==> src/rtl/calc_pkg.sv <==
// calc_pkg: shared definitions for the calculator sequencer.
// - W_DEF      : default datapath width (two's complement).
// - OP_*       : request opcodes; 001..101 double as ALU control codes.
// - state_e    : sequencer state encoding.
package calc_pkg;

    localparam int unsigned W_DEF = 12;

    localparam logic [2:0] OP_CLEAR = 3'b000;
    localparam logic [2:0] OP_ADD   = 3'b001;
    localparam logic [2:0] OP_SUB   = 3'b010;
    localparam logic [2:0] OP_AND   = 3'b011;
    localparam logic [2:0] OP_OR    = 3'b100;
    localparam logic [2:0] OP_PASS  = 3'b101;
    localparam logic [2:0] OP_LOAD  = 3'b110;
    localparam logic [2:0] OP_RSVD  = 3'b111;

    typedef enum logic [1:0] {
        StIdle = 2'd0,
        StExec = 2'd1,
        StResp = 2'd2
    } state_e;

endpackage

==> src/rtl/calc_flags.sv <==
// calc_flags: combinational result flags for the sequencer.
// Ports:
//   a_sign_i  sign of the accumulator operand
//   b_sign_i  sign of the request operand
//   result_i  new accumulator value
//   op_i      opcode being executed
//   zero_o    result == 0
//   neg_o     result sign bit
//   ovf_o     signed overflow, ADD/SUB only
module calc_flags
    import calc_pkg::*;
#(
    parameter int unsigned W = W_DEF
) (
    input  logic         a_sign_i,
    input  logic         b_sign_i,
    input  logic [W-1:0] result_i,
    input  logic [2:0]   op_i,
    output logic         zero_o,
    output logic         neg_o,
    output logic         ovf_o
);

    logic r_sign;

    assign r_sign = result_i[W-1];
    assign zero_o = (result_i == '0);
    assign neg_o  = r_sign;

    always_comb begin
        ovf_o = 1'b0;
        unique case (op_i)
            OP_ADD:  ovf_o = (a_sign_i == b_sign_i) && (r_sign != a_sign_i);
            OP_SUB:  ovf_o = (a_sign_i != b_sign_i) && (r_sign != a_sign_i);
            default: ovf_o = 1'b0;
        endcase
    end

endmodule

==> src/rtl/calc_seq.sv <==
// calc_seq: accumulator sequencer in front of a combinational ALU.
// Takes one request at a time (REQ_*), runs it for exactly one EXEC cycle through the
// external ALU (or bypasses it for CLEAR/LOAD), stores the result in ACC and returns it
// with zero/neg/overflow flags on the response handshake (RSP_*).
// Ports:
//   CLK, RST                  clock, synchronous active-high reset
//   REQ_VALID/READY/OP/OPND   request handshake, opcode and operand
//   RSP_VALID/READY           response handshake
//   RSP_RESULT/ZERO/NEG/OVF   registered response data and flags
//   ERR                       sticky overflow, cleared by CLEAR or reset
//   ACC                       current accumulator
//   ALU_A/ALU_B/ALU_CTRL      drive the external ALU
//   ALU_RESULT                external ALU result
module calc_seq
    import calc_pkg::*;
#(
    parameter int unsigned W = W_DEF
) (
    input  logic         CLK,
    input  logic         RST,
    input  logic         REQ_VALID,
    output logic         REQ_READY,
    input  logic [2:0]   REQ_OP,
    input  logic [W-1:0] REQ_OPND,
    output logic         RSP_VALID,
    input  logic         RSP_READY,
    output logic [W-1:0] RSP_RESULT,
    output logic         RSP_ZERO,
    output logic         RSP_NEG,
    output logic         RSP_OVF,
    output logic         ERR,
    output logic [W-1:0] ACC,
    output logic [W-1:0] ALU_A,
    output logic [W-1:0] ALU_B,
    output logic [2:0]   ALU_CTRL,
    input  logic [W-1:0] ALU_RESULT
);

    state_e         state_q, state_d;
    logic [2:0]     op_q, op_d;
    logic [W-1:0]   opnd_q, opnd_d;
    logic [W-1:0]   acc_q, acc_d;
    logic           err_q, err_d;
    logic [W-1:0]   result_q, result_d;
    logic           zero_q, zero_d;
    logic           neg_q, neg_d;
    logic           ovf_q, ovf_d;

    logic           uses_alu;
    logic [W-1:0]   exec_result;
    logic           f_zero, f_neg, f_ovf;

    // Reserved opcode rides through the ALU as PASS.
    assign uses_alu = (op_q >= OP_ADD) && (op_q <= OP_PASS);

    always_comb begin
        unique case (op_q)
            OP_CLEAR: exec_result = '0;
            OP_LOAD:  exec_result = opnd_q;
            default:  exec_result = ALU_RESULT;
        endcase
    end

    calc_flags #(
        .W (W)
    ) u_flags (
        .a_sign_i (acc_q[W-1]),
        .b_sign_i (opnd_q[W-1]),
        .result_i (exec_result),
        .op_i     (op_q),
        .zero_o   (f_zero),
        .neg_o    (f_neg),
        .ovf_o    (f_ovf)
    );

    // ALU sees ACC as a PASS operation whenever it is not doing real work.
    always_comb begin
        ALU_A    = acc_q;
        ALU_B    = '0;
        ALU_CTRL = OP_PASS;
        if (state_q == StExec && uses_alu) begin
            ALU_B    = opnd_q;
            ALU_CTRL = op_q;
        end
    end

    always_comb begin
        state_d  = state_q;
        op_d     = op_q;
        opnd_d   = opnd_q;
        acc_d    = acc_q;
        err_d    = err_q;
        result_d = result_q;
        zero_d   = zero_q;
        neg_d    = neg_q;
        ovf_d    = ovf_q;
        unique case (state_q)
            StIdle: begin
                if (REQ_VALID) begin
                    op_d    = REQ_OP;
                    opnd_d  = REQ_OPND;
                    state_d = StExec;
                end
            end
            StExec: begin
                acc_d    = exec_result;
                result_d = exec_result;
                zero_d   = f_zero;
                neg_d    = f_neg;
                ovf_d    = f_ovf;
                err_d    = (op_q == OP_CLEAR) ? 1'b0 : (err_q | f_ovf);
                state_d  = StResp;
            end
            StResp: begin
                if (RSP_READY) begin
                    state_d = StIdle;
                end
            end
            default: state_d = StIdle;
        endcase
    end

    always_ff @(posedge CLK) begin
        if (RST) begin
            state_q  <= StIdle;
            op_q     <= OP_CLEAR;
            opnd_q   <= '0;
            acc_q    <= '0;
            err_q    <= 1'b0;
            result_q <= '0;
            zero_q   <= 1'b0;
            neg_q    <= 1'b0;
            ovf_q    <= 1'b0;
        end else begin
            state_q  <= state_d;
            op_q     <= op_d;
            opnd_q   <= opnd_d;
            acc_q    <= acc_d;
            err_q    <= err_d;
            result_q <= result_d;
            zero_q   <= zero_d;
            neg_q    <= neg_d;
            ovf_q    <= ovf_d;
        end
    end

    assign REQ_READY  = (state_q == StIdle);
    assign RSP_VALID  = (state_q == StResp);
    assign RSP_RESULT = result_q;
    assign RSP_ZERO   = zero_q;
    assign RSP_NEG    = neg_q;
    assign RSP_OVF    = ovf_q;
    assign ERR        = err_q;
    assign ACC        = acc_q;

endmodule

==> config.mk <==
export PLATFORM = ihp-sg13g2
export DESIGN_NAME = calc_seq
export DESIGN_NICKNAME = d
export VERILOG_FILES = /design/src/rtl/calc_pkg.sv /design/src/rtl/calc_flags.sv /design/src/rtl/calc_seq.sv
export SDC_FILE = /design/constraint.sdc
export NUM_CORES = 1
export LEC_CHECK = 0
export BUFFER_PORTS_ARGS = -buffer_cell sg13g2_buf_4
export CORE_MARGIN = 17
export CORE_UTILIZATION = 51
export CTS_CLUSTER_DIAMETER = 100
export CTS_CLUSTER_SIZE = 4
export DETAILED_ROUTE_END_ITERATION = 10
export HOLD_SLACK_MARGIN = 0.02
export PLACE_DENSITY = 0.82
export SYNTH_ARGS = -nofsm -noshare
export SYNTH_HDL_FRONTEND = slang
export SYNTH_SLANG_ARGS = --single-unit
==> constraint.sdc <==
create_clock -name CLK -period 1.2 [get_ports CLK]
set_input_delay 0.06 -clock CLK [delete_from_list [all_inputs] [get_ports CLK]]
set_output_delay 0.06 -clock CLK [all_outputs]
set_load 0.005 [all_outputs]
=== Yosys cells after proc, flatten, opt, wreduce, memory -nomap -nowiden ===
Index checks and enable logic that the tools add are counted.

* $lt $le $gt $ge: 2
* Eq/ne operators: 10
* Mux-type cells: 8
* Bitwise logic cells: 1
* Reduce and logical (&&, ||, !) cells: 9

{| class="wikitable"
|+ Operators by type and width
! operator !! count
|-
| one-hot mux 12 bit (2 select lines) || 1
|-
| logical NOT 12 bit || 1
|-
| two-way mux 12 bit || 1
|-
| one-hot mux 2 bit (3 select lines) || 1
|-
| logical AND 1 bit || 4
|-
| two-way mux 2 bit || 2
|-
| AND reduction 2 bit || 2
|-
| == test 3 x 1 -> 1 bit (second input constant) || 1
|-
| == test 3 x 2 -> 1 bit (second input constant) || 1
|-
| == test 3 bit (second input constant) || 1
|-
| greater-or-equal comparator 3 x 1 -> 1 bit (second input constant) || 1
|-
| <= comparator 3 bit (second input constant) || 1
|-
| logical NOT 3 bit || 1
|-
| two-way mux 3 bit || 1
|-
| == test 2 x 1 -> 1 bit (second input constant) || 1
|-
| == test 2 bit (second input constant) || 1
|-
| logical NOT 2 bit || 1
|-
| inequality test 1 bit || 2
|-
| inequality test 2 x 1 -> 1 bit (second input constant) || 1
|-
| inequality test 2 bit (second input constant) || 1
|-
| one-hot mux 1 bit (2 select lines) || 1
|-
| == test 1 bit || 1
|-
| two-way mux 1 bit || 1
|-
| OR 1 bit || 1
|}

* Flip-flop bits (word level): 33
* Input bits: 31
* Output and inout bits: 57
* Word-level logic and storage cells: 38

=== Depth between registers and ports, before layout ===
Gate-level depths: netlist of run 1.

* Depth in word-level cells: 7
* Depth in mapped cells: 7
* Mapped depth without buffers: 5

=== By module ===
From an unflattened synthesis of run 1, not the netlist that was laid out.

* Cell total of the unflattened synthesis: 260
* Area total of the unflattened synthesis: 3840.6 um^2

{| class="wikitable"
|+ By module, submodules not included
! module !! instances !! cells an instance !! area an instance (um^2) !! sequential area each (um^2)
|-
| calc_seq || 1 || 244 || 3690.0 || 1616.6
|-
| calc_flags || 1 || 16 || 150.5 || 0.0
|}

=== Worst setup path before layout of run 1 ===
Ideal clock, no wire load.

* Kind: register to register
* Start point: register op_q[1]
* End point: register zero_q (netlist: RSP_ZERO)
* Library setup time: 127 ps
* Arrival time: 940 ps
* Data required time: 1073 ps
* Path slack: 133 ps
* Stages on the path, launching flop included: 8
* Path buffers: 2
* Period minus slack after synthesis: 1067 ps
* Cells stage by stage: dfrbpq_1 buf_16 nor2b_2 buf_8 a22oi_1 nand4_1 or4_1 o21ai_1

* Longest elaborated chain between the ends: 3
* Elaborated cells on any way between the ends: 4
* Those cells by class: 1 x eq/ne; 1 x mux; 2 x reduce/logical

{| class="wikitable"
|+ RTL lines
! what !! RTL line !! text
|-
| start: declaration || calc_seq.sv:40 || <nowiki>logic [2:0] op_q, op_d;</nowiki>
|-
| start signal: assignment || calc_seq.sv:136 || <nowiki>op_q <= op_d;</nowiki>
|-
| == test 3 bit / logical NOT 3 bit (equally long branches) || calc_seq.sv:57 || <nowiki>unique case (op_q)</nowiki>
|-
| one-hot mux 12 bit (2 select lines) * || calc_seq.sv:57 ||
|-
| logical NOT 12 bit * || calc_flags.sv:27 || <nowiki>assign zero_o = (result_i == '0);</nowiki>
|-
| end signal: assignment || calc_seq.sv:141 || <nowiki>zero_q <= zero_d;</nowiki>
|-
| end: declaration || calc_seq.sv:45 || <nowiki>logic zero_q, zero_d;</nowiki>
|}

Every way passes the cells marked *; elsewhere a longest branch is shown, timed or not.
A chain may end at the register's enable or synchronous reset.

=== Worst setup path after layout of run 1 ===
* Start point: register state_q[1]
* End point: output port ALU_B[4]

* Longest elaborated chain between the ends: 3

{| class="wikitable"
|+ RTL lines
! what !! RTL line !! text
|-
| start: declaration || calc_seq.sv:39 || <nowiki>state_e state_q, state_d;</nowiki>
|-
| start signal: assignment || calc_seq.sv:125 || <nowiki>state_q <= StIdle;</nowiki>
|-
| start signal: assignment || calc_seq.sv:135 || <nowiki>state_q <= state_d;</nowiki>
|-
| == test 2 x 1 -> 1 bit || calc_seq.sv:81 || <nowiki>if (state_q == StExec && uses_alu) begin</nowiki>
|-
| logical AND 1 bit || calc_seq.sv:81 ||
|-
| two-way mux 12 bit || calc_seq.sv:81 ||
|-
| end: declaration || calc_seq.sv:34 || <nowiki>output logic [W-1:0] ALU_B,</nowiki>
|}

Every way passes these cells.

==> results.txt, run 1 <==
The share of final-layout standard cells stronger than drive strength 1 works out to 0.2920. The leading area contributor after synthesis was sg13g2_dfrbpq_1. The die covers 14,120 um^2. Among all cell types in the netlist, the one instantiated most often is sg13g2_buf_1.

After the last flow step, the layout net total stands at 420. The slowest stage of the critical path is the sg13g2_dfrbpq_1 cell. Pin placement for this block handled 88 I/O pins.

The worst path needs 1.120 ns of the cycle, external delays included. The tools report the number of DRC violations after detailed-routing iteration 0 as 91. By count the netlist is led by 35 x sg13g2_buf_1, 34 x sg13g2_nand2_1, 32 x sg13g2_dfrbpq_1. The data arrival time of the critical path is 1.06 ns, and the area inside the core boundary is 6706 um^2. The completed layout was analyzed and its total power is 2508 uW.

The final non-filler cell area was 5349 um^2; the number of global-route vias before repair was 2,128. The number of maximum-capacitance violations is 0, and the count of clock tree sinks is 32. Clock-pin slew was measured on the worst setup and hold paths at 0.03 ns. The depth of the worst hold-timing path came out at 3. The leakage dissipation is 0.1303 uW, and the overall track demand over capacity in global routing is 0.08656. The largest net degree at the start of global routing came out at 9. The run finished with clean final reports. Dividing the detail-routed via count by the number of cells gives 5.439. The critical path in this run is classified as reg -> out.

The run gives 0.4271 as the portion of the post-synthesis area used by sequential elements. TritonCTS created 9 clock buffers. In this run the number of H-tree levels came out at 3. The die is 118.8 um tall. Of all nets on the critical path, the largest fanout is 8. Traced cell by cell, the critical path runs through nand2b_2 > nor3_2 > buf_2 > and2_1 > buf_4. The number of synthesis warnings was 1; the power density over cell area was 468.8 nW/um^2. TritonCTS built the clock tree. In this run, synthesis produced a sequential element count of 32. The number of buffer and inverter stages on the critical path came out at 2.

The number of iterations in the first detailed-routing pass is 4, and the number of cells traversed by the worst register-to-register path is 6. The first global-routing pass estimated 13,570 um of wire. Between clock sinks in the finished design, the worst skew comes to 0.008428 ns.

Setup repair after global routing left no endpoint under its margin. The final number of max-transition violations was 0; the detailed placer's ending HPWL was 6791 um. Final global-route overflow total: 0. The routed design uses 266 um of Metal4 wire. The final routed wire length divided by cell count came out at 22.20 um. From synthesis to final layout, the design area changed by 45.72%.

The critical path's largest stage delay was 0.19 ns. In this run the core area contains 21 standard-cell rows. The number of buffers added on ports works out to 87. The kind of launch point of the worst setup path was a flip-flop. The average instance area after synthesis was 14.17 um^2. The critical path depth in cells is 5. The run gives 24 as the number of distinct library cell variants in the gate-level netlist after synthesis. Number of antenna violations at the first check in global routing: 0. The run gives 0 as the hold violation total from the final report. Summing all placed instances gives a cell area of 4913 um^2. In this design, the largest share of critical-path delay is due to simple AND/OR/NAND/NOR gates. The fraction of synthesized cell area taken by the top area cell type is 0.4271, and the final core utilization is 0.7976. In this run the clock root is driven by a sg13g2_buf_4. Setup violations remaining at the end of the flow were counted as 0.

The run gives 0.5473 as the effective utilization at floorplan. The max-fanout violation count was 0. For the maximum ir drop on the vdd rail, the log shows 6096 uV. The endpoint type of the worst setup path was a primary output. In the synthesized netlist the dominant register cell turns out to be sg13g2_dfrbpq_1.

The run gives 0 as the number of antenna cells inserted. The detailed router put a total of 4407 um of wire on Metal2. After detailed routing, the Metal3 layer carries 3888 um of wire. Yosys attributes the largest share of cell area to sg13g2_dfrbpq_1 43%, sg13g2_buf_1 6.9%, sg13g2_nand2_1 6.7%. The number of well taps was 0. The total detailed-routing wirelength is 8593 um, and the maximum clock frequency is 893.2 MHz. The longest clock path from root to sink contains 2 buffers.

For the pin with the worst max-slew slack, the measured transition is 0.2687 ns. At the end of routability-driven placement, the weighted congestion stood at 0.5243. The tools report the number of DRC violations after detailed routing as 0. The number of setup buffers added after CTS is 0. Clock latency on the worst-skew pair, taken at its later pin, is 0.22 ns.

The cell area after synthesis came out at 3671 um^2. In the synthesized netlist, the number of instances is 259. Class of the most critical hold timing path: in -> reg. The floorplan step set the die width to 118.8 um. The final cycle utilization of the critical path is 0.9330. The routed layout has 2,105 vias.

At the worst endpoint, the required time is 1.14 ns. For the total negative setup slack, the log shows 0 ns. The count of nets left with antenna violations once routing finished came out at 0. The remaining max-slew budget at the tightest pin came out at 0.8929.
## routing by layer
layer,part of all wire,vias to the layer above,track usage
Metal5,0.0036,-,0
Metal4,0.031,6,0.0006691
Metal3,0.45,70,0.1349
Metal2,0.51,924,0.2208
Metal1,-,1105,-
## final timing paths
| kind | slack (ns) | end | start |
|---|---|---|---|
| worst min register to register | 0.30 | RSP_OVF | RSP_OVF |
| worst max-delay path | 0.08 | ALU_B[4] | state_q[1] |
| worst max register to register | 0.09 | RSP_ZERO | op_q[1] |
| worst min-delay path | 0.05 | RSP_RESULT[7] | ALU_RESULT[7] |
## repair_timing
item,4_1_cts,5_1_grt
pin swaps,0,1
setup endpoints to repair,8,14
endpoints found under the hold margin,20,0
resized for setup,1,9
hold buffers,17,0
gates cloned,0,0
## final cells by class
class	count	area, um^2
clock buffers	9	130.6
fillers	291	1357
inverters	4	21.77
multi-input cells	180	1642
flip-flops and latches	32	1571
tie cells	32	232.2
repair buffers	130	1751
## worst min-delay path: cells and delay by family
| kind | cells | cell delay [ns] |
|---|---|---|
| buf+inv | 1 | 0.06 |
| compound gates | 2 | 0.12 |
## power by group
group          switching [uW]  internal, uW
Clock                     238           273
Sequential               40.2          1520
Combinational             190           246
## placed cells by master, fill, tap and decap left out, drive strengths merged
cell type,n
nand2,34
dfrbpq,32
or4,3
nor2b,11
a22oi,12
nor3,11
nor2,19
inv,4
tiehi,32
nand4,4
a221oi,2
buf,122
and3,6
o21ai,21
nor4,1
and2,23
a21oi,23
dlygate4sd3,17
nand3,4
nand2b,6
## logic make-up (layout without fill, tap and decap cells)
family,after synthesis,in the layout,synth area share
flip-flops,32,32,0.4271
other,1,32,0.001978
AND/OR/NAND/NOR,122,122,0.2917
buffers and inverters,46,143,0.1271
AO/OA/AOI/OAI,58,58,0.1521
## registers in the layout, summed over array words and instances, names as in the netlist
signal      count
ERR             1
RSP_OVF         1
RSP_RESULT     12
RSP_ZERO        1
op_q            3
opnd_q         12
state_q         2
## through the flow
step	hold slack [ns]	worst slack, ns	cells
floorplan	0.1658	0.1332	290
global placement	0.2177	0.1209	361
detailed placement	0.2226	0.09501	361
CTS	0.03507	0.004115	387
global route	0.03742	0.002697	387
finish	0.05447	0.08038	387
(Power assumes the default switching activity.)
==> run 2: changes to the inputs <==
Settings changed: ABC_CLOCK_PERIOD_IN_PS from default to 1200, CORE_MARGIN 17 to default.
==> results.txt, run 2 (synthesis gave the netlist of run 1 again) <==
Clock share of power: 0.205 (about the same). The tools report the row count as 22 (+4.8%). Leaving out fill and tap cells, the most frequent cells in the layout are 100 x sg13g2_buf_4, 34 x sg13g2_nand2_1, 32 x sg13g2_tiehi. The final cell count without fillers came out at 386 (-0.26%). The power dissipated by switching net loads was 469.8 uW (+0.45%).

Class of the most critical hold timing path: in -> reg. The data arrival time of the critical path is 1.07 ns (about the same), and the fraction of power spent switching nets is 0.1869 (+0.0003710). The leakage dissipation was 0.1487 uW (+14%).

Final setup violation count: 0 (unchanged). The share of final-layout standard cells stronger than drive strength 1 was 0.3005 (+0.008528). The horizontal die dimension works out to 119.8 um (+0.84%). The wire length of the first global-routing pass was 13,230 um (-2.5%); the worst reg-to-reg setup slack was 0.09 ns (about the same).

The tools report the end of the critical path as ALU_B[2]. The run finished with clean final reports. The data required time of the critical path came out at 1.14 ns (about the same). The height of the chip was 119.8 um (+0.84%); the max-fanout violation count was 0 (unchanged).

The number of cells traversed by the worst register-to-register path works out to 6 (unchanged). The effective utilization at floorplan is 0.5225 (-0.02488), and the clock edge transition at the registers on the reported setup and hold paths is 0.04 ns (about the same). In this run the critical register-to-register path is captured at RSP_ZERO. The final weighted congestion of routability-driven global placement was 0.5120 (-2.3%); the number of well taps was 0 (unchanged).

The library cell used most frequently in the layout, excluding fill and tap cells, is sg13g2_buf_4. The critical path starts at op_q[2]. Reg-to-reg startpoint: op_q[1].

The final number of max-transition violations came out at 0 (unchanged). The actual slew at the worst max-slew pin works out to 0.2507 ns (-0.01793 ns). The worst setup path is captured at a primary output. The number of maximum-capacitance violations is 0 (unchanged), and the number of global-route vias before repair is 2,106 (-1.0%).

The internal power was 2044 uW (+0.20%); the final cycle utilization of the critical path was 0.9394 (+0.006338). The run gives 2514 uW (+0.25%) as the total power of the final layout. The logs give 0 (unchanged) for the number of antenna cells inserted and 0.9000 (+0.007150) for the remaining max-slew budget at the tightest pin. The tools report the kind of launch point of the worst setup path as a flip-flop.

The number of DRC violations after detailed routing was 0 (unchanged). The number of primary I/O pins was 88 (unchanged); the post-route clock skew was 0.006552 ns (-0.001876 ns). Number of antenna-violating nets in the routed design: 0 (unchanged). The area inside the core boundary was 7025 um^2 (+4.8%); the detailed placer's ending HPWL was 6703 um (-1.3%). The number of iterations in the first detailed-routing pass is 4 (unchanged), and the number of H-tree levels is 3 (unchanged). The logs give 116 (+27%) for the number of DRC violations after detailed-routing iteration 0 and 0 (unchanged) for the final global-route overflow total.

For the proportion of power drawn by combinational gates, the log shows 0.174 (about the same). The biggest fanout along the worst timing path was 8 (unchanged). The total detailed-routing wirelength was 8525 um (-0.79%); the time the final worst path needs with I/O delays and setup was 1.127 ns (+0.007605 ns).

The run gives 9 (unchanged) as the number of buffers created by CTS. TritonCTS built the clock tree. The tools report the count of clock tree sinks as 32 (unchanged). The tree is rooted in a sg13g2_buf_4. The maximum clock insertion buffer count is 2 (unchanged), and the area growth from synthesis to layout is 46.17%. The maximum ir drop on the vdd rail came out at 6443 uV (+5.7%). The class of the most critical setup path was reg -> out. The insertion delay of the later-clocked pin in the worst-skew pair is 0.23 ns (about the same), and the number of vias per cell after detailed routing is 5.321 (-2.2%).

Overall track demand over capacity in global routing: 0.08419 (-0.002363). Number of antenna violations at the first check in global routing: 0 (unchanged). The power density over cell area is 468.6 nW/um^2 (about the same), and the final routed wire length divided by cell count is 22.09 um (-0.53%).

Hold violation total from the final report: 0 (unchanged). The run gives 14,360 um^2 (+1.7%) as the die outline area. Final-stage net count: 419 (-0.24%).

The logs give 9 (unchanged) for the largest net degree at the start of global routing and 359 (-0.55%) for the cell total after placement. The number of buffers added on ports was 87 (unchanged); the part of the total power dissipated in sequential elements was 0.621 (about the same). Total number of vias: 2,054 (-2.4%).

The maximum clock frequency was 887.1 MHz (-0.67%).
run 2: worst max-delay path, stage by stage, from the launching register on:
cell and delay (ns):
sg13g2_dfrbpq_2 0.21, sg13g2_buf_4 0.12, sg13g2_nor3_1 0.05, sg13g2_nor3_2 0.14
sg13g2_buf_2 0.14, sg13g2_and2_1 0.10, sg13g2_buf_4 0.08
run 2: final cells by class:
class	count	area (um^2)
multi-input cells	180	1637
clock buffers	9	130.6
tie cells	32	232.2
flip-flops and latches	32	1575
repair buffers	129	1769
fillers	316	1660
inverters	4	21.77
run 2: per-layer routing:
layer   vias to the layer above  wire [um]  GRT usage
Metal3                       59       3767     0.1280
Metal4                        0        248   0.001331
Metal1                     1102          -          -
Metal5                        -          0          0
Metal2                      893       4508     0.2186
run 2: worst min-delay path by stage:
| stage | from | end | slack [ns] | cells past startpoint |
|---|---|---|---|---|
| after floorplan | REQ_OP[0] | op_q[0] | 0.17 | 2 |
| after global placement | RST | RSP_RESULT[4] | 0.21 | 2 |
| after detailed placement | RST | RSP_RESULT[4] | 0.21 | 2 |
| after CTS | ALU_RESULT[7] | RSP_RESULT[7] | 0.03 | 3 |
| after global routing | ALU_RESULT[7] | RSP_RESULT[7] | 0.04 | 3 |
| final | ALU_RESULT[7] | RSP_RESULT[7] | 0.04 | 3 |
run 2: through the flow:
| stage | instance area (um^2) | util | TNS, ns | worst slack [ns] | hold WS [ns] |
|---|---|---|---|---|---|
| 6_report | 5365 | 0.7637 | 0 | 0.07277 | 0.04173 |
| 5_1_grt | 5365 | 0.7637 | -0.09971 | -0.02670 | 0.04485 |
| 4_1_cts | 5309 | 0.7557 | 0 | 0.0004774 | 0.03292 |
| 3_5_place_dp | 4901 | 0.6976 | 0 | 0.07593 | 0.2057 |
| 3_3_place_gp | 4901 | 0.6976 | 0 | 0.09125 | 0.2055 |
| 2_1_floorplan | 3896 | - | 0 | 0.1332 | 0.1658 |
run 2: power by group through the flow:
stage	registers (uW)	logic [uW]	clock network [uW]
finish	1560	438	515
global route	1570	480	568
CTS	1560	426	529
detailed placement	1570	389	0
global placement	1570	384	0
floorplan	1560	229	0
run 2: timing repair:
item / 4_1_cts / 5_1_grt
setup buffers: 1 / 1
hold endpoints to repair: 16 / 0
resized for setup: 3 / 13
setup endpoints to repair: 13 / 16
pin swaps: 0 / 4
hold buffers: 16 / 0
==> run 3: changes to the inputs <==
Settings changed: ABC_AREA from default to 1, CORE_UTILIZATION 51 to 49.
==> results.txt, run 3 <==
The run finished with clean final reports. The critical path goes through inv_2 > nor2_2 > o21ai_1 > nor2_2 > inv_4 > buf_16 > nor2_2 > buf_4. The final weighted congestion of routability-driven global placement was 0.5194 (+1.4%); the Metal4 layer usage reported by global route was 0 (-0.001331). The data required time of the critical path is 1.14 ns (about the same). The maximum clock insertion buffer count was 2 (unchanged). The number of synthesis warnings came out at 1 (unchanged).

On the critical path the largest part of the delay comes from buffers and inverters. In the layout the commonest cells are 95 x sg13g2_buf_4, 32 x sg13g2_tiehi, 31 x sg13g2_a21oi_1. The actual slew at the worst max-slew pin was 0.2351 ns (-0.01565 ns). The tree is rooted in a sg13g2_buf_4. The post-synthesis register bit count works out to 32 (unchanged). The endpoint of the lowest-slack register-to-register path is RSP_ZERO.

Metal2 is the most crowded layer. The min-delay analysis places its worst path in the category in -> reg. The run gives 19 (-21%) as the number of distinct library cell variants in the gate-level netlist after synthesis.

The number of antenna violations at the first check in global routing was 0 (unchanged). In the synthesized netlist, the cells that appear most often are 33 x sg13g2_buf_1, 32 x sg13g2_dfrbpq_1, 31 x sg13g2_a21oi_1, 31 x sg13g2_inv_1. The logs give 0.1300 uW (-13%) for the leakage dissipation and 0.2073 (-0.01134) for the Metal2 demand-to-capacity share in global routing.

The row count came out at 21 (-4.5%). The insertion delay of the later-clocked pin in the worst-skew pair came out at 0.22 ns (about the same). The final-stage net count is 400 (-4.5%), and the average instance area after synthesis is 13.35 um^2 (-5.8%). For the routing usage on Metal3, the log shows 0.1122 (-0.01579).

The critical path is of the reg -> out type. The total detailed-routing wirelength was 7516 um (-12%); the number of vias per cell after detailed routing was 4.820 (-9.4%). The data arrival time of the critical path came out at 1.08 ns (about the same). The largest net degree at the start of global routing was 9 (unchanged); the share of final-layout standard cells stronger than drive strength 1 was 0.3787 (+0.07823).

The tools report the sink of the worst hold path as opnd_q[2]. The hold violation total from the final report came out at 0 (unchanged). The height of the chip is 116.7 um (-2.6%). The number of well taps was 0 (unchanged).

The instance count of the mapped netlist was 245 (-5.4%). The kind of launch point of the worst setup path is a flip-flop. The run gives 0 ns (unchanged) as the total negative setup slack. The logs give 0.005787 ns (-0.0007648 ns) for the post-route clock skew and 6171 um (-7.9%) for the detailed placer's ending HPWL. Among all stages on the critical path, the largest delay is contributed by sg13g2_dfrbpq_2. Maximum clock frequency: 878.8 MHz (-0.94%). The final global-route overflow total is 0 (unchanged). The startpoint identified for the worst register-to-register timing path is op_q[0].

By instance count, the cell type seen most on the critical path is sg13g2_nor2_2. The tools report the total power of the final layout as 2541 uW (+1.1%). The most instantiated library cell after synthesis was sg13g2_buf_1. For the number of global-route vias before repair, the log shows 1,801 (-14%). The run gives 4723 uV (-27%) as the maximum ir drop on the vdd rail.

The leading area contributor after synthesis is sg13g2_dfrbpq_1. TritonCTS built the clock tree. Number of buffer and inverter stages on the critical path: 4 (+1).

The area inside the core boundary was 6439 um^2 (-8.3%); the time the final worst path needs with I/O delays and setup was 1.138 ns (+0.01066 ns). The run gives 3 (unchanged) as the number of H-tree levels. The number of maximum-capacitance violations is 0 (unchanged), and the overall track demand over capacity in global routing is 0.07662 (-0.007569). The number of buffers created by CTS is 9 (unchanged), and the clock edge transition at the registers on the reported setup and hold paths is 0.04 ns (about the same). Setup repair after global routing could not meet its margin everywhere. The power density over cell area is 509.3 nW/um^2 (+8.7%), and the total number of vias is 1,769 (-14%). The area growth from synthesis to layout is 52.52%.

The most used flip-flop cell after synthesis is sg13g2_dfrbpq_1. The effective utilization at floorplan is 0.5080 (-0.01444). The critical path's largest stage delay was 0.19 ns (-0.02 ns). The number of primary I/O pins is 88 (unchanged), and the final cycle utilization of the critical path is 0.9482 (+0.008884). The die outline area is 13,620 um^2 (-5.1%), and the number of DRC violations after detailed-routing iteration 0 is 91 (-22%).

The logs give 0 (unchanged) for the number of antenna-violating nets in the routed design and 32 (unchanged) for the count of clock tree sinks. The number of filler cells placed in the layout was 310 (-1.9%). The launch instance of the worst min-delay path was REQ_OPND[2]. The final routed wire length divided by cell count came out at 20.48 um (-7.3%).

The horizontal die dimension came out at 116.7 um (-2.6%). For the number of DRC violations after detailed routing, the log shows 0 (unchanged). The library cell used most frequently in the layout, excluding fill and tap cells, is sg13g2_buf_4. The depth of the worst hold-timing path came out at 3 (unchanged).

The number of cells traversed by the worst register-to-register path is 11 (+5), and the cell area after synthesis is 3271 um^2 (-11%). The biggest fanout along the worst timing path was 8 (unchanged). The wire length of the first global-routing pass was 11,460 um (-13%); the number of buffers added on ports was 87 (unchanged). The logs give 0 (unchanged) for the max-fanout violation count and 0 (unchanged) for the final setup violation count. Final number of max-transition violations: 0 (unchanged). The logs give 0.9062 (+0.006242) for the remaining max-slew budget at the tightest pin and 0.07 ns (-0.02 ns) for the worst reg-to-reg setup slack. STA classifies the critical path endpoint as a primary output. The run gives 4 (unchanged) as the number of iterations in the first detailed-routing pass. The number of antenna cells inserted was 0 (unchanged). Yosys attributes the largest share of cell area to sg13g2_dfrbpq_1 48%, sg13g2_a21oi_1 8.6%, sg13g2_o21ai_1 8.0%. The fraction of synthesized cell area taken by the top area cell type came out at 0.4792 (+0.05206). The portion of the post-synthesis area used by sequential elements was 0.4792 (+0.05206).
-- run 3: report_power, final --
group	switching [uW]	total [uW]	internal, uW
registers	40.4	1580	1540
logic	221	458	237
clock network	232	505	273
-- run 3: worst register-to-register path, stage by stage, from the launching register on --
cell and delay [ns]:
sg13g2_dfrbpq_2 0.20, sg13g2_inv_2 0.04, sg13g2_nand3_1 0.12, sg13g2_buf_2 0.14, sg13g2_buf_8 0.09, sg13g2_nand3_1 0.04
sg13g2_nand2_1 0.08, sg13g2_nor2_2 0.06, sg13g2_nand2_1 0.06, sg13g2_nor2_2 0.07, sg13g2_nand2_2 0.05, sg13g2_a21oi_2 0.05
-- run 3: cells by family (layout without fill, tap and decap cells) --
| family | after synthesis | count (layout) | share of synthesized area |
|---|---|---|---|
| flip-flops | 32 | 32 | 0.4792 |
| AND/OR/NAND/NOR | 81 | 81 | 0.2041 |
| buffers and inverters | 69 | 160 | 0.1392 |
| XOR/XNOR | 1 | 1 | 0.004437 |
| AO/OA/AOI/OAI | 61 | 61 | 0.1708 |
| other | 1 | 32 | 0.002219 |
-- run 3: worst max-delay path by stage --
stage / startpoint / end / cells after the start
final: state_q[0] / ALU_B[5] / 8
after global routing: op_q[0] / RSP_ZERO / 11
after CTS: state_q[0] / ALU_B[10] / 8
after detailed placement: op_q[0] / RSP_ZERO / 11
after global placement: op_q[0] / RSP_ZERO / 11
after floorplan: op_q[0] / RSP_ZERO / 11
-- run 3: repair_timing --
action | 4_1_cts | 5_1_grt
pin swaps | 0 | 4
hold buffers | 1 | 0
resized for setup | 1 | 28
setup buffers | 0 | 12
endpoints found under the hold margin | 4 | 0
endpoints found under the setup margin | 8 | 10
-- run 3: area by class of cell --
type / count / area [um^2] / share of cell area
Timing Repair Buffer: 118 / 1568 / 0.3142
Clock buffer: 9 / 130.6 / 0.02618
Inverter: 33 / 192.3 / 0.03855
Sequential cell: 32 / 1571 / 0.3149
Tie cell: 32 / 232.2 / 0.04655
Multi-Input combinational cell: 143 / 1295 / 0.2596
-- run 3: routing by layer --
| metal | vias up | wire length (um) |
|---|---|---|
| Metal5 | - | 0 |
| Metal4 | 0 | 137 |
| Metal3 | 36 | 3164 |
| Metal2 | 743 | 4213 |
| Metal1 | 990 | - |
-- run 3: metrics by stage --
stage / cell area [um^2] / cells / setup WS [ns] / util / hold WS, ns
after floorplan: 3496 / 276 / 0.2592 / - / 0.1099
after detailed placement: 4627 / 345 / 0.06441 / 0.7185 / 0.2050
after global placement: 4627 / 345 / 0.1072 / 0.7185 / 0.2054
after global routing: 4990 / 367 / -0.04493 / 0.7749 / 0.02285
after CTS: 4776 / 355 / 0.02515 / 0.7416 / 0.03118
final: 4990 / 367 / 0.06211 / 0.7749 / 0.04384
